`src/rtl/uart_cmd_parser_pkg.sv`:
```
// Shared definitions for the UART command parser: ASCII constants, error codes
// and FSM state encodings.
package uart_cmd_parser_pkg;

  localparam logic [7:0] CH_W_UP = 8'h57;
  localparam logic [7:0] CH_W_LO = 8'h77;
  localparam logic [7:0] CH_R_UP = 8'h52;
  localparam logic [7:0] CH_R_LO = 8'h72;
  localparam logic [7:0] CH_CR   = 8'h0D;
  localparam logic [7:0] CH_LF   = 8'h0A;

  localparam logic [1:0] ERR_OVERFLOW = 2'd0;
  localparam logic [1:0] ERR_OPCODE   = 2'd1;
  localparam logic [1:0] ERR_HEX      = 2'd2;
  localparam logic [1:0] ERR_LEN      = 2'd3;

  typedef enum logic [2:0] {
    ST_IDLE     = 3'd0,
    ST_ADDR_HI  = 3'd1,
    ST_ADDR_LO  = 3'd2,
    ST_DATA_HI  = 3'd3,
    ST_DATA_LO  = 3'd4,
    ST_WAIT_EOL = 3'd5,
    ST_DISCARD  = 3'd6
  } state_t;

endpackage

```
`src/rtl/uart_cmd_parser_hex.sv`:
```
// Combinational ASCII hex digit decoder: 0-9, A-F, a-f to a 4-bit nibble.
module ascii_hex_decode (
  input  logic [7:0] ascii,
  output logic [3:0] nibble,
  output logic       is_hex
);

  always_comb begin
    nibble = 4'h0;
    is_hex = 1'b0;
    if (ascii >= 8'h30 && ascii <= 8'h39) begin
      nibble = ascii[3:0];
      is_hex = 1'b1;
    end else if ((ascii >= 8'h41 && ascii <= 8'h46) ||
                 (ascii >= 8'h61 && ascii <= 8'h66)) begin
      // 'A'/'a' have low nibble 1, so adding 9 yields 10..15
      nibble = ascii[3:0] + 4'd9;
      is_hex = 1'b1;
    end
  end

endmodule

```
`src/rtl/uart_cmd_parser.sv`:
```
// Parses "Waadd<EOL>" / "Raa<EOL>" lines from a UART byte stream into a
// valid/ready command port with one-cycle error strobes.
module uart_cmd_parser
  import uart_cmd_parser_pkg::*;
#(
  parameter logic [7:0] EOL_CHAR = CH_CR,
  parameter logic [7:0] IGN_CHAR = CH_LF
) (
  input  logic       clk,
  input  logic       i_rst_n,
  input  logic       i_rx_dv,
  input  logic [7:0] i_rx_byte,
  output logic       o_cmd_valid,
  input  logic       i_cmd_ready,
  output logic       o_cmd_wr,
  output logic [7:0] o_cmd_addr,
  output logic [7:0] o_cmd_data,
  output logic       o_err,
  output logic [1:0] o_err_code
);

  state_t     state;
  logic       wr_acc;
  logic [7:0] addr_acc;
  logic [7:0] data_acc;
  logic [3:0] nib;
  logic       is_hex;
  logic       is_eol;

  ascii_hex_decode u_hex (
    .ascii  (i_rx_byte),
    .nibble (nib),
    .is_hex (is_hex)
  );

  assign is_eol = (i_rx_byte == EOL_CHAR);

  always_ff @(posedge clk) begin
    if (!i_rst_n) begin
      state       <= ST_IDLE;
      wr_acc      <= 1'b0;
      addr_acc    <= 8'h00;
      data_acc    <= 8'h00;
      o_cmd_valid <= 1'b0;
      o_cmd_wr    <= 1'b0;
      o_cmd_addr  <= 8'h00;
      o_cmd_data  <= 8'h00;
      o_err       <= 1'b0;
      o_err_code  <= ERR_OVERFLOW;
    end else begin
      o_err <= 1'b0;
      if (o_cmd_valid && i_cmd_ready)
        o_cmd_valid <= 1'b0;

      if (i_rx_dv) begin
        unique case (state)
          ST_IDLE: begin
            if (i_rx_byte == CH_W_UP || i_rx_byte == CH_W_LO ||
                i_rx_byte == CH_R_UP || i_rx_byte == CH_R_LO) begin
              wr_acc   <= (i_rx_byte == CH_W_UP || i_rx_byte == CH_W_LO);
              addr_acc <= 8'h00;
              data_acc <= 8'h00;
              state    <= ST_ADDR_HI;
            end else if (!(is_eol || i_rx_byte == IGN_CHAR)) begin
              o_err      <= 1'b1;
              o_err_code <= ERR_OPCODE;
              state      <= ST_DISCARD;
            end
          end
          ST_ADDR_HI, ST_ADDR_LO, ST_DATA_HI, ST_DATA_LO: begin
            // A short line ends here, so go straight back to IDLE
            if (is_eol) begin
              o_err      <= 1'b1;
              o_err_code <= ERR_LEN;
              state      <= ST_IDLE;
            end else if (!is_hex) begin
              o_err      <= 1'b1;
              o_err_code <= ERR_HEX;
              state      <= ST_DISCARD;
            end else begin
              case (state)
                ST_ADDR_HI: begin
                  addr_acc[7:4] <= nib;
                  state         <= ST_ADDR_LO;
                end
                ST_ADDR_LO: begin
                  addr_acc[3:0] <= nib;
                  state         <= wr_acc ? ST_DATA_HI : ST_WAIT_EOL;
                end
                ST_DATA_HI: begin
                  data_acc[7:4] <= nib;
                  state         <= ST_DATA_LO;
                end
                default: begin
                  data_acc[3:0] <= nib;
                  state         <= ST_WAIT_EOL;
                end
              endcase
            end
          end
          ST_WAIT_EOL: begin
            if (is_eol) begin
              state <= ST_IDLE;
              // Load only if the slot is free or is being freed this cycle
              if (!o_cmd_valid || i_cmd_ready) begin
                o_cmd_valid <= 1'b1;
                o_cmd_wr    <= wr_acc;
                o_cmd_addr  <= addr_acc;
                o_cmd_data  <= wr_acc ? data_acc : 8'h00;
              end else begin
                o_err      <= 1'b1;
                o_err_code <= ERR_OVERFLOW;
              end
            end else begin
              o_err      <= 1'b1;
              o_err_code <= ERR_LEN;
              state      <= ST_DISCARD;
            end
          end
          ST_DISCARD: begin
            if (is_eol)
              state <= ST_IDLE;
          end
          default: state <= ST_IDLE;
        endcase
      end
    end
  end

endmodule

```
`config.mk`:
```
export PLATFORM = asap7
export DESIGN_NAME = uart_cmd_parser
export DESIGN_NICKNAME = d
export VERILOG_FILES = /design/src/rtl/uart_cmd_parser_pkg.sv /design/src/rtl/uart_cmd_parser_hex.sv /design/src/rtl/uart_cmd_parser.sv
export SDC_FILE = /design/constraint.sdc
export NUM_CORES = 1
export LEC_CHECK = 0
export ABC_AREA = 1
export CAP_MARGIN = 25
export CORE_MARGIN = 2.5
export CORE_UTILIZATION = 40
export CORNER = TC
export DETAILED_ROUTE_END_ITERATION = 16
export DONT_BUFFER_PORTS = 1
export GPL_TIMING_DRIVEN = 0
export SLEW_MARGIN = 20
export SYNTH_ARGS = -nofsm -noshare
export SYNTH_HDL_FRONTEND = slang
export SYNTH_HIERARCHICAL = 1
export SYNTH_MINIMUM_KEEP_SIZE = 0
export SYNTH_SLANG_ARGS = --single-unit
```
`constraint.sdc`:
```
# times in ps, capacitances in fF
create_clock -name clk -period 345 [get_ports clk]
set_input_delay 17.25 -clock clk [delete_from_list [all_inputs] [get_ports clk]]
set_output_delay 17.25 -clock clk [all_outputs]
set_load 0.5 [all_outputs]
```
`asap7_excerpts/config.mk`:
```
# Excerpt of asap7/config.mk
# A value set with ?= is a default, which the design's own settings replace.
export DONT_USE_CELLS          = *x1p*_ASAP7* *xp*_ASAP7*
export DONT_USE_CELLS          += SDF* ICG*
export IO_PLACER_H             ?= M4
export IO_PLACER_V             ?= M5
export MIN_ROUTING_LAYER       ?= M2
export MIN_CLK_ROUTING_LAYER   ?= M4
export MAX_ROUTING_LAYER       ?= M7
```
`asap7_excerpts/tech.lef`:
```
# Excerpt of asap7/lef/asap7_tech_1x_201209.lef
LAYER M1
  TYPE ROUTING ;
  DIRECTION VERTICAL ;
  PITCH 0.036 ;
  WIDTH 0.018 ;
END M1
LAYER M2
  TYPE ROUTING ;
  DIRECTION HORIZONTAL ;
  WIDTH 0.018 ;
  PITCH 0.045 0.036 ;
END M2
LAYER M3
  TYPE ROUTING ;
  DIRECTION VERTICAL ;
  PITCH 0.036 ;
  WIDTH 0.018 ;
END M3
LAYER M4
  TYPE ROUTING ;
  DIRECTION HORIZONTAL ;
  PITCH 0.048 ;
  WIDTH 0.024 ;
END M4
LAYER M5
  TYPE ROUTING ;
  DIRECTION VERTICAL ;
  PITCH 0.048 ;
  WIDTH 0.024 ;
END M5
LAYER M6
  TYPE ROUTING ;
  DIRECTION HORIZONTAL ;
  PITCH 0.064 ;
  WIDTH 0.032 ;
END M6
LAYER M7
  TYPE ROUTING ;
  DIRECTION VERTICAL ;
  PITCH 0.064 ;
  WIDTH 0.032 ;
  TYPE ROUTING ;
  DIRECTION VERTICAL ;
END M7
# Excerpt of asap7/lef/asap7sc7p5t_28_R_1x_220121a.lef
SITE asap7sc7p5t
  CLASS CORE ;
  SIZE 0.054 BY 0.270 ;
END asap7sc7p5t
```
`asap7_excerpts/setRC.tcl`:
```
# Excerpt of asap7/setRC.tcl
# Resistance in kohm and capacitance in fF, per um of wire. Final timing uses extracted values instead.
set_layer_rc -layer M2 -resistance 4.62311E-02 -capacitance 1.84542E-01
set_layer_rc -layer M3 -resistance 3.63251E-02 -capacitance 1.53955E-01
set_layer_rc -layer M4 -resistance 2.03083E-02 -capacitance 1.89434E-01
set_layer_rc -layer M5 -resistance 1.93005E-02 -capacitance 1.71593E-01
set_layer_rc -layer M6 -resistance 1.18619E-02 -capacitance 1.76146E-01
set_layer_rc -layer M7 -resistance 1.25311E-02 -capacitance 1.47030E-01
set_wire_rc -signal -resistance 3.23151E-02 -capacitance 1.73323E-01
set_wire_rc -clock -resistance 5.13971E-02 -capacitance 1.44549E-01
```
`asap7_excerpts/cells.lib`:
```
/* Excerpt of the cell library that the flow read, with its values unchanged. It holds, for a
   selection of cell families, the type with the most instances after synthesis of run 1. Some cells
   of the worst setup path after layout of run 1 are included. Delay tables are given for some arcs
   of that path, cut to the rows and columns near its slews and loads. Where several tables fit an
   arc's edges, the slowest sets its delay; tables that set no delay on this path are left out. All
   files have the units and conditions of the first. Everything else is left out. */
/* asap7/lib/NLDM/asap7sc7p5t_AO_RVT_TT_nldm_211120.lib.gz */
library (asap7sc7p5t_AO_RVT_TT_nldm_211120) {
  delay_model : table_lookup;
  capacitive_load_unit (1,ff);
  leakage_power_unit : "1pW";
  time_unit : "1ps";
  voltage_unit : "1V";
  input_threshold_pct_fall : 50;
  input_threshold_pct_rise : 50;
  nom_temperature : 25;
  nom_voltage : 0.7;
  output_threshold_pct_fall : 50;
  output_threshold_pct_rise : 50;
  slew_lower_threshold_pct_fall : 10;
  slew_lower_threshold_pct_rise : 10;
  slew_upper_threshold_pct_fall : 90;
  slew_upper_threshold_pct_rise : 90;
  operating_conditions (PVT_0P7V_25C) {
    process : 1;
    temperature : 25;
    voltage : 0.7;
  }
  lu_table_template (delay_template_7x7_x1) {
    variable_1 : input_net_transition;
    variable_2 : total_output_net_capacitance;
  }
  cell (AOI21x1_ASAP7_75t_R) {
    area : 0.11664;
    leakage_power () {
      value : 126.959;
    }
    pin (Y) {
      direction : output;
      function : "(!A1 * !B) + (!A2 * !B)";
      timing () {
        related_pin : "B";
        timing_sense : negative_unate;
        timing_type : combinational;
        when : "(A1 * !A2)";
        cell_fall (delay_template_7x7_x1) {
          index_1 ("10, 20");
          index_2 ("1.44, 2.88, 5.76");
          values ( \
            "10.2108, 13.9394, 21.1245", \
            "13.32, 17.3159, 24.5138" \
          );
        }
      }
    }
    pin (A1) {
      direction : input;
      capacitance : 1.11252;
    }
    pin (A2) {
      direction : input;
      capacitance : 0.963289;
    }
    pin (B) {
      direction : input;
      capacitance : 1.13437;
    }
  }
}
/* asap7/lib/NLDM/asap7sc7p5t_INVBUF_RVT_TT_nldm_220122.lib.gz */
library (asap7sc7p5t_INVBUF_RVT_TT_nldm_211120) {
  lu_table_template (delay_template_7x7_x1) {
    variable_1 : input_net_transition;
    variable_2 : total_output_net_capacitance;
  }
  cell (INVx1_ASAP7_75t_R) {
    area : 0.04374;
    leakage_power () {
      value : 51.1588;
    }
    pin (Y) {
      direction : output;
      function : "!A";
    }
    pin (A) {
      direction : input;
      capacitance : 0.619928;
    }
  }
  cell (INVx3_ASAP7_75t_R) {
    area : 0.0729;
    pin (Y) {
      direction : output;
      function : "!A";
      timing () {
        related_pin : "A";
        timing_sense : negative_unate;
        timing_type : combinational;
        cell_rise (delay_template_7x7_x1) {
          index_1 ("10, 20");
          index_2 ("1.44, 2.88, 5.76");
          values ( \
            "7.34111, 9.49277, 13.3293", \
            "9.74644, 12.6132, 17.0909" \
          );
        }
      }
    }
    pin (A) {
      direction : input;
      capacitance : 1.76686;
    }
  }
}
/* asap7/lib/NLDM/asap7sc7p5t_SEQ_RVT_TT_nldm_220123.lib */
library (asap7sc7p5t_SEQ_RVT_TT_nldm_220123) {
  lu_table_template (delay_template_7x7) {
    variable_1 : input_net_transition;
    variable_2 : total_output_net_capacitance;
  }
  cell (DFFHQNx1_ASAP7_75t_R) {
    area : 0.2916;
    leakage_power () {
      value : 229.737;
    }
    pin (QN) {
      direction : output;
      function : "IQN";
      timing () {
        related_pin : "CLK";
        timing_sense : non_unate;
        timing_type : rising_edge;
        cell_fall (delay_template_7x7) {
          index_1 ("20, 40, 80");
          index_2 ("5.76, 11.52");
          values ( \
            "76.3841, 97.0178", \
            "82.014, 102.663", \
            "89.7627, 110.403" \
          );
        }
      }
    }
    pin (CLK) {
      direction : input;
      capacitance : 0.474736;
    }
    pin (D) {
      direction : input;
      capacitance : 0.558822;
    }
    ff (IQN,IQNN) {
      clocked_on : "CLK";
      next_state : "!D";
    }
  }
}
/* asap7/lib/NLDM/asap7sc7p5t_SIMPLE_RVT_TT_nldm_211120.lib.gz */
library (asap7sc7p5t_SIMPLE_RVT_TT_nldm_211120) {
  lu_table_template (delay_template_7x7_x1) {
    variable_1 : input_net_transition;
    variable_2 : total_output_net_capacitance;
  }
  cell (AND2x4_ASAP7_75t_R) {
    area : 0.1458;
    pin (Y) {
      direction : output;
      function : "(A * B)";
      timing () {
        related_pin : "B";
        timing_sense : positive_unate;
        timing_type : combinational;
        cell_fall (delay_template_7x7_x1) {
          index_1 ("20, 40, 80");
          index_2 ("2.88, 5.76");
          values ( \
            "23.5853, 26.6441", \
            "29.9107, 33.0329", \
            "38.7101, 42.114" \
          );
        }
      }
    }
    pin (A) {
      direction : input;
      capacitance : 1.02282;
    }
    pin (B) {
      direction : input;
      capacitance : 0.986417;
    }
  }
  cell (NAND2x2_ASAP7_75t_R) {
    area : 0.1458;
    pin (Y) {
      direction : output;
      function : "(!A) + (!B)";
      timing () {
        related_pin : "B";
        timing_sense : negative_unate;
        timing_type : combinational;
        cell_fall (delay_template_7x7_x1) {
          index_1 ("40, 80, 160");
          index_2 ("5.76, 11.52");
          values ( \
            "23.338, 32.9277", \
            "30.1308, 43.3229", \
            "38.7054, 56.6255" \
          );
        }
      }
    }
    pin (A) {
      direction : input;
      capacitance : 1.92205;
    }
    pin (B) {
      direction : input;
      capacitance : 2.03952;
    }
  }
}
```
* Word-level counts from Yosys, hierarchy flattened
Index checks and enable logic that the tools add are counted.
** Word-level totals
- Flip-flop bits (word level) :: 41
- Latch bits :: 0
- RAM bits :: 0
- Memory bits (read-only) :: 0
- Input port bits :: 12
- Output and inout bits :: 21
- Logic and storage cells :: 113
- Memories kept :: 0
** Operators by class
- Add/subtract/negate cells :: 1
- Multiply operators :: 0
- Divide/modulo/power cells :: 0
- Magnitude comparators :: 6
- Equality and inequality tests :: 25
- Shift-type cells :: 0
- Multiplexer cells :: 44
- Bitwise gates (word level) :: 0
- Reductions and logical operators :: 25
** Operators with widths (number)
- 8-bit two-way mux :: 6
- 8-bit by 7-bit == test with 1-bit output, second input constant :: 4
- 8-bit one-hot mux with 2 select lines :: 2
- 6-bit AND reduction :: 5
- 4-bit two-way mux :: 6
- 3-bit two-way mux :: 7
- 2-bit != test, second input constant :: 10
- 8-bit by 4-bit == test with 1-bit output, second input constant :: 2
- 8-bit by 7-bit >= comparator with 1-bit output, second input constant :: 2
- 8-bit by 7-bit less-or-equal comparator with 1-bit output, second input constant :: 2
- 1-bit two-way mux :: 13
- 2-bit two-way mux :: 6
- 3-bit one-hot mux with 4 select lines :: 1
- 3-bit == test, second input constant :: 3
- 3-bit != test, second input constant :: 3
- 3-bit one-hot mux with 3 select lines :: 1
- 8-bit by 6-bit >= comparator with 1-bit output, second input constant :: 1
- 8-bit by 6-bit less-or-equal comparator with 1-bit output, second input constant :: 1
- 3-bit by 2-bit == test with 1-bit output, second input constant :: 2
- 1-bit logical OR :: 6
- 2-bit one-hot mux with 3 select lines :: 1
- 3-bit AND reduction :: 2
- 4-bit adder, second input constant :: 1
- 1-bit logical AND :: 4
- 10 further kinds :: 10

* Depth between registers and ports, before layout
Gate-level depths: netlist of run 1.
- Depth in word-level cells :: 9
- Depth in mapped cells :: 11
- Gate-level depth less buffers :: 11

* Cells and area by module
Netlist of run 1, hierarchy kept.
** By module, submodules not included
- uart_cmd_parser :: times used 1, cells an instance 287, area each 36.800 um2, sequential area each 11.956 um2
- ascii_hex_decode :: times used 1, cells an instance 35, area each 3.324 um2, sequential area each 0.000 um2

* Worst setup path before layout of run 1
OpenSTA, ideal clock, no wires.
- Path type :: reg2reg
- Start :: register state[2]
- End :: register data_acc[0]
- Library setup time :: 20.5 ps
- Arrival :: 259.3 ps
- Required time :: 324.5 ps
- Setup slack :: 65.3 ps
- Cell stages (with the launch flop) :: 8
- Buffers on the path :: 0
- Period minus slack after synthesis :: 279.7 ps
- Cells stage by stage :: DFFHQNx1 AND3x4 INVx3 AOI21x1 AOI21x1 NAND2x2 AND2x4 NOR2x2
** Between the ends
- Longest elaborated chain between the ends :: 4
- Elaborated cells between the ends (all ways) :: 14
- Classes of those cells :: 8 x eq/ne; 1 x mux; 5 x reduce/logical
** Ends and longest elaborated chain
- start, declared :: RTL line uart_cmd_parser.sv:22 : state_t state;
- start signal, assigned :: RTL line uart_cmd_parser.sv:88 : state <= wr_acc ? ST_DATA_HI : ST_WAIT_EOL;
- 3-bit by 2-bit == test with 1-bit output, or another cell as far along :: RTL line uart_cmd_parser.sv:56, uart_cmd_parser.sv:81
- 4-bit OR reduction / 3-bit OR reduction (equally long branches)
- 2-bit != test (no source line) / 2-bit nonzero test (equally long branches)
- 6-bit AND reduction (no source line)
- end signal, assigned :: RTL line uart_cmd_parser.sv:95 : data_acc[3:0] <= nib;
- end, declared :: RTL line uart_cmd_parser.sv:25 : logic [7:0] data_acc;
Parallel ways exist; a longest one is shown, timed or not.
A chain may end at the register's enable or synchronous reset.

* Final worst setup path of run 1
- Start :: register state[2]
- End :: register data_acc[2]
Same word-level chain as after synthesis.

* The excerpt's cells in the synthesized netlist of run 1
** Cells by type
- INVx1 :: number 43, total area 1.881 um2
- DFFHQNx1 :: number 41, total area 11.956 um2
- AOI21x1 :: number 33, total area 3.849 um2
- AND2x4 :: number 8, total area 1.166 um2
- NAND2x2 :: number 3, total area 0.437 um2
- INVx3 :: number 1, total area 0.073 um2
- other types (25) :: number 193, total area 20.762 um2
- all cells :: number 322, total area 40.124 um2

* Worst setup path after layout of run 1, arc by arc
Extracted parasitics: loads include the wires, and delays are computed at the effective capacitance, not at the whole load.
** Launch
- Path type :: reg2reg
- Launch clock arrival :: 53.8 ps
** Arcs
- DFFHQNx1 :: arc CLK -> QN, edge in and out rise -> fall, wire delay to the input 0.0 ps, input slew 35.2 ps, load 6.11 fF, arc delay 81.4 ps, output arrival 135.2 ps
- AND3x4 :: arc C -> Y, edge in and out fall -> fall, wire delay to the input 1.0 ps, input slew 57.3 ps, load 5.37 fF, arc delay 48.5 ps, output arrival 184.8 ps
- INVx3 :: arc A -> Y, edge in and out fall -> rise, wire delay to the input 0.8 ps, input slew 17.7 ps, load 3.77 fF, arc delay 13.1 ps, output arrival 198.6 ps
- AOI21x1 :: arc B -> Y, edge in and out rise -> fall, wire delay to the input 0.4 ps, input slew 15.9 ps, load 3.04 fF, arc delay 16.3 ps, output arrival 215.2 ps
- AOI21x1 :: arc B -> Y, edge in and out fall -> rise, wire delay to the input 0.2 ps, input slew 27.1 ps, load 10.68 fF, arc delay 55.3 ps, output arrival 270.8 ps
- NAND2x2 :: arc B -> Y, edge in and out rise -> fall, wire delay to the input 1.6 ps, input slew 102.3 ps, load 8.71 fF, arc delay 39.1 ps, output arrival 311.5 ps
- AND2x4 :: arc B -> Y, edge in and out fall -> fall, wire delay to the input 1.6 ps, input slew 53.9 ps, load 2.06 fF, arc delay 32.0 ps, output arrival 345.1 ps
- NOR2x2 :: arc A -> Y, edge in and out fall -> rise, wire delay to the input 0.2 ps, input slew 9.8 ps, load 0.76 fF, arc delay 9.5 ps, output arrival 354.8 ps
** End of the path
- Arrival :: 354.8 ps
- Required time :: 389.1 ps
- Setup slack :: 34.3 ps

==> out/metrics.cfg, run 1 <==
[final_layout]
layout.area.seq_sq_um=12.0
drive_gt1_share_pct=27.1
n_fill_cell=532
finalNetCount=347
areaGrowthSynthToFinish_pct=7.89
antenna_cells=0
multi_input_area_sq_um=24.9

[detailed_routing]
dr.pass1.iters=4
drc=0
routedWlPerCell_um=1.75
vias_per_cell=6.08
drt-initial-drc-count=38
dr_wl_m3_um=343
drt_wl_total_um=716
wl_m2_um=291
num_vias=2479
ant_nets=0
wl_m4_um=62

[clock_tree]
root_buffer=BUFx2
cts_sinks=41
clockBufferDepth=2
clk_latency_ps=55
clk_pin_slew_ps=39
cts_setup_buffers=0
cts_tree=done
numCtsBuffers=5
htree_num_levels=2

[placement]
hpwl_um=584
gp_congestion=0.517
io_buffers=0

[timing]
final-setup-viol-count=0
fin_worst_skew_ps=5.58
hold_viol=0
period_share_pct=90.1
worstMarginPinSlew_ps=102
slew_headroom_pct=68.0
tns_ps=0
rsz0062_at_grt=false
layout_min_cycle_time_ps=311
fmax_ghz=3.22
slew_violations=0
holdWs_ps=4.53

[global_routing]
grt_first_pass_wirelength_um=1210
grt_use_total_pct=4.06
grt_pass1_vias=2500
grt_overflow=0
grt_max_degree=13

[yosys]
yosys.cell_count.top_type=INVx1
synth_top_cell_by_area=DFFHQNx1
ys_async_sr_fraction_pct=0
ys_warn_count=33
synthTopCellsByCount=INVx1 (43), DFFHQNx1 (41), AOI21x1 (33), AO21x1 (25), NAND2x1 (24)
ys_seq_elements=41
synth_cell_types=31
synthesis.area_per_instance_sq_um=0.125
synth_flop_cell=DFFHQNx1
syn_inst=322
syn-cell-area_sq_um=40.1
syn-num-nets=334
yosysSeqAreaShare_pct=29.8
yosysTopAreaCellShare_pct=29.8
synthTopCellsByArea=DFFHQNx1 (30%), AOI21x1 (9.6%), NAND3x1 (6.0%)

[run]
drv_cap=0

[status]
outcome=complete, no violations

[floorplanning]
io_pins=33
die_height_um=15.0
die_x_um=15.0
fp.coreArea_sq_um=96.6
dieArea_sq_um=225
rows=36
initial_utilization_pct=41.5

[worst_setup_path]
crit_path_start=state[2]$_SDFFE_PN0P_
crit_required_ps=389
rr_startpoint=state[2]$_SDFFE_PN0P_
startpoint_type=register
crit_path_max_fanout=9
critPathArrivalTime_ps=355
critPathCaptureType=register
crit_type=register to register

[power]
total_leakage_power_uw=0.0354
powerDensity_mw_per_mm2=7300
vdd_drop_max_mv=1.94

[min_path]
hold_path.class=primary input to register
min_from=i_rx_dv

## sequential cells by signal, indices dropped and copies added, names as in the netlist
signal / count
addr_acc: 8
o_err_code: 2
o_cmd_addr: 8
o_err: 1
state: 3
o_cmd_data: 8
o_cmd_valid: 1
o_cmd_wr: 1
wr_acc: 1
data_acc: 8
## timing repair
| action | 4_1_cts | 5_1_grt |
|---|---|---|
| gates resized for setup | 0 | 0 |
| hold endpoints to repair | 21 | 0 |
| hold buffers | 6 | 0 |
## placed cells by master, fill, tap and decap left out, types with 2 or more instances in the layout
cell type  Yosys  layout
AND2x4         8       8
NOR2x2        11      11
BUFx6f         3       3
NOR3x1         3       3
BUFx2          7      19
NAND2x2        3       3
XNOR2x2        2       2
INVx3          1       2
AND3x1        12      12
OR2x2         16      16
OA21x2         2       2
BUFx4f         1       2
AOI211x1       8       8
AOI21x1       33      33
AND2x2        14      14
OA211x2        2       2
NAND3x1       15      15
INVx1         43      43
INVx2          2       2
AO21x1        25      25
DFFHQNx1      41      41
NAND2x1       24      24
OAI21x1       17      17
OR3x1          3       3
NOR2x1        20      20
## worst max-delay path, cell delays in order (launching register included)
cell and delay (ps):
DFFHQNx1 81, AND3x4 49, INVx3 13, AOI21x1 16, AOI21x1 55, NAND2x2 39
AND2x4 32, NOR2x2 10
## cell type report
cell class | count | area share [%]
Multi-Input combinational cell | 223 | 57.6
Sequential cell | 41 | 27.6
Tap cell | 72 | 4.85
Inverter | 46 | 4.78
Buffer | 12 | 2.66
Clock buffer | 7 | 1.28
Timing Repair Buffer | 6 | 1.01
Clock inverter | 1 | 0.168
## where the power goes
group | total, uW | switching, uW | internal (uW)
clock network | 70.2 | 46.2 | 24.0
registers | 153 | 4.45 | 148
logic | 92.8 | 55.1 | 37.7
## logic make-up (layout without fill, tap and decap cells)
group                  Yosys count  count (layout)  share of synthesized area (%)
AO/OA/AOI/OAI                   88              88                           24.9
XOR/XNOR                         3               3                           1.20
AND/OR/NAND/NOR                132             132                           36.1
buffers and inverters           58              72                           8.03
flip-flops                      41              41                           29.8
## per-stage QoR
step | utilization (%) | setup slack (ps) | power (uW) | cells | instance area (sq um)
global placement | 43.7 | 36.4 | 251 | 394 | 42.2
detailed placement | 43.7 | 37.7 | 252 | 394 | 42.2
global route | 44.8 | 24.1 | 326 | 408 | 43.3
finish | 44.8 | 34.3 | 316 | 408 | 43.3
floorplan | - | 65.3 | 244 | 322 | 40.1
CTS | 44.8 | 35.2 | 318 | 408 | 43.3
## final timing paths
path / end / slack (ps) / cells past startpoint
worst max-delay path: data_acc[2]$_SDFFE_PN0P_ / 34 / 7
worst min-delay path: o_cmd_wr$_SDFFE_PN0P_ / 5 / 4
worst max register to register: data_acc[2]$_SDFFE_PN0P_ / 34 / 7
worst min register to register: o_cmd_addr[0]$_SDFFE_PN0P_ / 57 / 1
## per-layer routing
metal	part of all wire (%)	track usage (%)
M7	0	0
M6	0	0
M5	2.5	1.14
M4	8.7	1.97
M3	48	8.35
M2	41	8.22
No activity file was read; power rests on OpenSTA's default activity.
==> run 2: changes to the inputs <==
- ABC_AREA: 1 -> default
- RECOVER_POWER: default -> 50
==> run 2 against run 1 <==
- cell count fell by 11%
- sequential share of layout area up 5.2 points
- via count shrank 7.4%
- critical endpoint is now o_err_code[1]$_SDFFE_PN0P_
- synthesized cell count decreased by 12%
- global-route usage shrank 0.12 points
- hold slack worse by 1.9 ps
- cell area decreased by 16%
- setup slack worse by 21 ps
- synthesized area decreased by 17%
- utilization up 0.22 points
- clock power increased by 3.7%
==> out/metrics.cfg, run 2 <==
[min_path]
hold_path.class=primary input to register  ; unchanged

[final_layout]
drive_gt1_share_pct=33.0  ; was 27.1%
layout_commonest_cell=INVx1  ; unchanged
layout_common_cells=INVx1 (48), DFFHQNx1 (41), NAND2x1 (35)  ; was INVx1 (43), DFFHQNx1 (41), AOI21x1 (33)
finalNetCount=309  ; was 347
antenna_cells=0  ; unchanged
n_fill_cell=466  ; was 532
areaGrowthSynthToFinish_pct=9.04  ; was 7.89%

[detailed_routing]
vias_per_cell=6.32  ; was 6.08
dr.pass1.iters=2  ; was 4
drt_wl_total_um=636  ; was 716 um
num_vias=2295  ; was 2479
routedWlPerCell_um=1.75  ; about the same
drt-initial-drc-count=44  ; was 38
ant_nets=0  ; unchanged
drc=0  ; unchanged

[timing]
hold_viol=0  ; unchanged
fin_worst_skew_ps=5.66  ; was 5.58 ps
rsz0062_at_grt=false  ; unchanged
tns_ps=0  ; unchanged
slew_headroom_pct=61.6  ; was 68.0%
period_share_pct=96.2  ; was 90.1%
slew_violations=0  ; unchanged
fmax_ghz=3.01  ; was 3.22 GHz
layout_min_cycle_time_ps=332  ; was 311 ps
finalWorstSetupSlack_ps=13.3  ; was 34.3 ps
worstMarginPinSlew_ps=123  ; was 102 ps
final-setup-viol-count=0  ; unchanged

[floorplanning]
dieArea_sq_um=200  ; was 225 sq um
io_pins=33  ; unchanged
fp.coreArea_sq_um=80.8  ; was 96.6 sq um
initial_utilization_pct=41.3  ; was 41.5%
die_x_um=14.1  ; was 15.0 um
die_height_um=14.1  ; was 15.0 um
rows=33  ; was 36

[placement]
hpwl_um=497  ; was 584 um
dpl_worst_slack_ps=7.53  ; was 37.7 ps
gp_congestion=0.516  ; was 0.517
io_buffers=0  ; unchanged

[clock_tree]
clockBufferDepth=2  ; unchanged
cts_sinks=41  ; unchanged
htree_num_levels=2  ; unchanged
cts_tree=done  ; unchanged
cts_setup_buffers=0  ; unchanged
root_buffer=BUFx2  ; unchanged
clk_latency_ps=54  ; was 55 ps
clk_pin_slew_ps=36  ; was 39 ps
numCtsBuffers=5  ; unchanged

[yosys]
yosysSeqAreaShare_pct=35.8  ; was 29.8%
synth-xor-area-share_pct=1.44  ; was 1.20%
yosys.cell_count.top_type=INVx1  ; unchanged
synth_cell_types=32  ; was 31
ys_async_sr_fraction_pct=0  ; unchanged
synth_top_cell_by_area=DFFHQNx1  ; unchanged
ys_seq_elements=41  ; unchanged
synthTopCellsByArea=DFFHQNx1 (36%), OA211x2 (9.4%), NAND2x1 (9.2%)  ; was DFFHQNx1 (30%), AOI21x1 (9.6%), NAND3x1 (6.0%)
synth_flop_cell=DFFHQNx1  ; unchanged
synth_adder_area_share_pct=0  ; unchanged
yosys.area_share.simple_pct=30.4  ; was 36.1%
synth_compound_area_share_pct=21.6  ; was 24.9%
syn-cell-area_sq_um=33.4  ; was 40.1 sq um
yosysTopAreaCellShare_pct=35.8  ; was 29.8%
syn-num-nets=296  ; was 334
synthTopCellsByCount=INVx1 (49), DFFHQNx1 (41), NAND2x1 (35), OA211x2 (27), AND2x2 (16)  ; was INVx1 (43), DFFHQNx1 (41), AOI21x1 (33), AO21x1 (25), NAND2x1 (24)
syn_inst=284  ; was 322
synth_comb_area_leader=simple AND/OR/NAND/NOR gates  ; unchanged
synthesis.area_per_instance_sq_um=0.118  ; was 0.125 sq um
ys_warn_count=33  ; unchanged

[global_routing]
grt_max_degree=13  ; unchanged
grt_overflow=0  ; unchanged
grt_use_total_pct=3.93  ; was 4.06%
grt_pass1_vias=2174  ; was 2500
grt_first_pass_wirelength_um=1030  ; was 1210 um

[worst_setup_path]
crit_required_ps=401  ; was 389 ps
crit_type=register to register  ; unchanged
critPathArrivalTime_ps=388  ; was 355 ps
crit_path_max_fanout=10  ; was 9
critPathCaptureType=register  ; unchanged
startpoint_type=register  ; unchanged

[run]
drv_cap=0  ; unchanged

[power]
total_leakage_power_uw=0.0328  ; was 0.0354 uW
vdd_drop_max_mv=1.81  ; was 1.94 mV
powerDensity_mw_per_mm2=7710  ; was 7300 mW/mm^2

[status]
outcome=complete, no violations  ; unchanged

==> run 2: changes by cell type in the layout (fill, tap and decap cells not counted), moves of 12 or more <==
| cell | before | now |
|---|---|---|
| AOI21x1 | 33 | 9 |
| OR2x2 | 16 | 4 |
| OA211x2 | 2 | 27 |
| OAI21x1 | 17 | 3 |
| NAND3x1 | 15 | 0 |
| AO21x1 | 25 | 6 |
==> run 2: worst paths after layout <==
path         slack (ps)  depth (start not counted)                          to                startpoint
max                  13                          8  o_err_code[1]$_SDFFE_PN0P_     state[1]$_SDFFE_PN0P_
min reg2reg          66                          2  o_cmd_data[7]$_SDFFE_PN0P_  data_acc[7]$_SDFFE_PN0P_
min                   3                          3            o_err$_SDFF_PN0_                   i_rx_dv
max reg2reg          13                          8  o_err_code[1]$_SDFFE_PN0P_     state[1]$_SDFFE_PN0P_
==> run 2: routing by layer <==
| layer | wire length [um] | vias to the layer above | part of all wire (%) | GRT usage (%) |
|---|---|---|---|---|
| M3 | 298 | 100 | 47 | 7.78 |
| M5 | 20 | 0 | 3.1 | 1.24 |
| M6 | 0 | 0 | 0 | 0 |
| M2 | 255 | 1200 | 40 | 8.41 |
| M1 | - | 974 | - | - |
| M7 | 0 | - | 0 | 0 |
| M4 | 61 | 21 | 9.6 | 1.68 |
==> run 2: worst max-delay path, cell delays in order, from the launching register on <==
cell and delay (ps):
DFFHQNx1 57, BUFx3 27, AND2x2 28, XNOR2x2 38, BUFx2 31, AO32x1 39, OR5x1 53, OR2x2 27
OA211x2 34
==> run 2: kinds of logic after synthesis <==
| kind of cell | count (synthesis) |
|---|---|
| xor gates and xnor gates | 3 |
| AOI/OAI and AO/OA | 63 |
| DFF | 41 |
| and+or+nand+nor | 110 |
| buffers and inverters | 67 |
==> run 2: metrics by stage <==
stage / hold slack (ps) / total power, uW / instance area, sq um / util, % / std cells
floorplan: 36.5 / 209 / 33.4 / - / 284
global placement: 37.5 / 214 / 35.3 / 43.7 / 350
detailed placement: 37.7 / 214 / 35.3 / 43.7 / 350
CTS: 2.75 / 282 / 36.4 / 45.0 / 363
global route: 1.31 / 289 / 36.4 / 45.0 / 363
finish: 2.67 / 281 / 36.4 / 45.0 / 363
==> run 2: report_power, final <==
group / internal (uW) / switching [uW] / total (uW)
Clock: 28.2 / 44.6 / 72.8
Sequential: 149 / 3.43 / 153
Combinational: 26.6 / 28.6 / 55.2
==> run 2: timing repair <==
item / 4_1_cts / 5_1_grt
endpoints found under the setup margin: 0 / 13
resized for setup: 0 / 3
endpoints found under the hold margin: 14 / 0
hold buffers: 6 / 0
==> run 2: area by class of cell <==
type / instances / area, sq um / area share (%)
Buffer: 17 / 1.36 / 3.72
Inverter: 50 / 2.23 / 6.13
Clock buffer: 6 / 0.569 / 1.56
Tap cell: 66 / 1.92 / 5.29
Clock inverter: 1 / 0.0729 / 0.200
Sequential cell: 41 / 12.0 / 32.8
Multi-Input combinational cell: 176 / 17.9 / 49.1
Timing Repair Buffer: 6 / 0.437 / 1.20
==> run 3: changes to the inputs <==
- CORE_ASPECT_RATIO: default -> 1.4
==> run 3 against run 2 <==
- via count up 0.52%
- flip-flop and latch count is the same
- first-iteration DRC count up 66%
- cell area rose by 1.2%
- power decreased by 1.1%
- setup slack improved by 0.56 ps
- maximum frequency grew 0.17%
- clock-buffer cell count grew 1
- critical path depth stayed put
==> out/metrics.cfg, run 3 (synthesized netlist as in run 2, its figures left out) <==
[status]
outcome=complete, no violations  ; unchanged

[timing]
layout_min_cycle_time_ps=331  ; was 332 ps
period_share_pct=96.0  ; was 96.2%
worstMarginPinSlew_ps=120  ; was 123 ps
final-setup-viol-count=0  ; unchanged
hold_viol=0  ; unchanged
fin_worst_skew_ps=5.48  ; was 5.66 ps
fmax_ghz=3.02  ; was 3.01 GHz
holdWs_ps=5.75  ; was 2.67 ps
rsz0062_at_grt=false  ; unchanged
slew_violations=0  ; unchanged
tns_ps=0  ; unchanged
slew_headroom_pct=62.6  ; was 61.6%

[final_layout]
finalNetCount=310  ; was 309
layout_commonest_cell=INVx1  ; unchanged
final_area_sq_um=36.8  ; was 36.4 sq um
instances_no_fill=377  ; was 363
drive_gt1_share_pct=33.4  ; was 33.0%
antenna_cells=0  ; unchanged
layout_common_cells=INVx1 (48), DFFHQNx1 (41), NAND2x1 (35)  ; unchanged
utilization_pct=45.6  ; was 45.0%
areaGrowthSynthToFinish_pct=10.3  ; was 9.04%

[floorplanning]
rows=39  ; was 33
initial_utilization_pct=41.4  ; was 41.3%
fp.coreArea_sq_um=80.7  ; was 80.8 sq um
dieArea_sq_um=201  ; was 200 sq um
die_height_um=15.8  ; was 14.1 um
io_pins=33  ; unchanged
die_x_um=12.7  ; was 14.1 um

[power]
vdd_drop_max_mv=1.70  ; was 1.81 mV
total_leakage_power_uw=0.0328  ; unchanged
powerDensity_mw_per_mm2=7540  ; was 7710 mW/mm^2

[clock_tree]
root_buffer=BUFx2  ; unchanged
clk_latency_ps=54  ; about the same
cts_sinks=41  ; unchanged
numCtsBuffers=5  ; unchanged
clk_pin_slew_ps=38  ; was 36 ps
cts_setup_buffers=0  ; unchanged
htree_num_levels=2  ; unchanged
cts_tree=done  ; unchanged
clockBufferDepth=2  ; unchanged

[worst_setup_path]
critPathArrivalTime_ps=387  ; was 388 ps
critPathCaptureType=register  ; unchanged
crit_path_max_fanout=10  ; unchanged
crit_type=register to register  ; unchanged
crit_required_ps=401  ; about the same
startpoint_type=register  ; unchanged

[placement]
gp_congestion=0.512  ; was 0.516
hpwl_um=508  ; was 497 um
placed_cells=362  ; was 350
io_buffers=0  ; unchanged
place_area_sq_um=35.7  ; was 35.3 sq um

[run]
drv_cap=0  ; unchanged

[detailed_routing]
num_vias=2307  ; was 2295
drt_wl_total_um=643  ; was 636 um
dr.pass1.iters=4  ; was 2
vias_per_cell=6.12  ; was 6.32
drc=0  ; unchanged
drt-initial-drc-count=73  ; was 44
routedWlPerCell_um=1.71  ; was 1.75 um
ant_nets=0  ; unchanged

[global_routing]
m2_usage_pct=7.41  ; was 8.41%
grt_busiest_layer=M3  ; was M2
grt_first_pass_wirelength_um=1010  ; was 1030 um
grt.m4_usage_pct=1.72  ; was 1.68%
grt_overflow=0  ; unchanged
grt_use_total_pct=3.85  ; was 3.93%
grt_max_degree=13  ; unchanged
grt_pass1_vias=2060  ; was 2174
m3_usage_pct=8.10  ; was 7.78%

[min_path]
hold_path.class=primary input to register  ; unchanged

## run 3: changes by cell type in the layout (fill, tap and decap cells not counted), sizes merged
cell and change:
BUF +2
## run 3: stage by stage
step                      setup WS [ps]  power (uW)
after global routing               1.37         287
after detailed placement           10.5         214
after CTS                          6.24         280
after floorplan                    34.8         209
final                              13.8         278
after global placement             8.72         214
## run 3: routing by layer
layer  part of all wire, %  wire [um]
M2                      37        235
M3                      51        329
M4                     9.0         58
M5                     2.8         18
M6                       0          0
M7                       0          0
## run 3: what timing repair did
action                     in CTS  in global routing
hold buffers                    6                  1
pin swaps                       0                  0
resized for setup               1                  2
hold endpoints to repair       12                  1
gates cloned                    0                  0
setup endpoints to repair       5                  6
## run 3: path summary, 6_finish.rpt
check | start | endpoint | slack, ps | cells after the start
worst max register to register | state[1]$_SDFFE_PN0P_ | o_err_code[1]$_SDFFE_PN0P_ | 14 | 8
worst min-delay path | i_rst_n | data_acc[7]$_SDFFE_PN0P_ | 6 | 2
worst max-delay path | state[1]$_SDFFE_PN0P_ | o_err_code[1]$_SDFFE_PN0P_ | 14 | 8
worst min register to register | data_acc[0]$_SDFFE_PN0P_ | o_cmd_data[0]$_SDFFE_PN0P_ | 64 | 2
## run 3: layout make-up
class	instances	area, sq um
Clock buffer	7	0.554
Sequential cell	41	12.0
Inverter	50	2.23
Multi-Input combinational cell	176	17.9
Clock inverter	1	0.0729
Timing Repair Buffer	7	0.510
Tap cell	78	2.27
Fill cell	430	43.9
Buffer	17	1.37
## run 3: critical path, cell delays in order (launching register included)
cell      delay, ps
DFFHQNx1         55
BUFx2            31
AND2x2           30
XNOR2x2          38
BUFx3            26
AO32x1           37
OR5x1            53
OR2x2            27
OA211x2          34
## run 3: report_power, final
part	switching (uW)	leakage, uW	internal, uW
Clock	44.9	0.000622	24.0
Sequential	3.44	0.00905	149
Combinational	28.8	0.0231	27.1
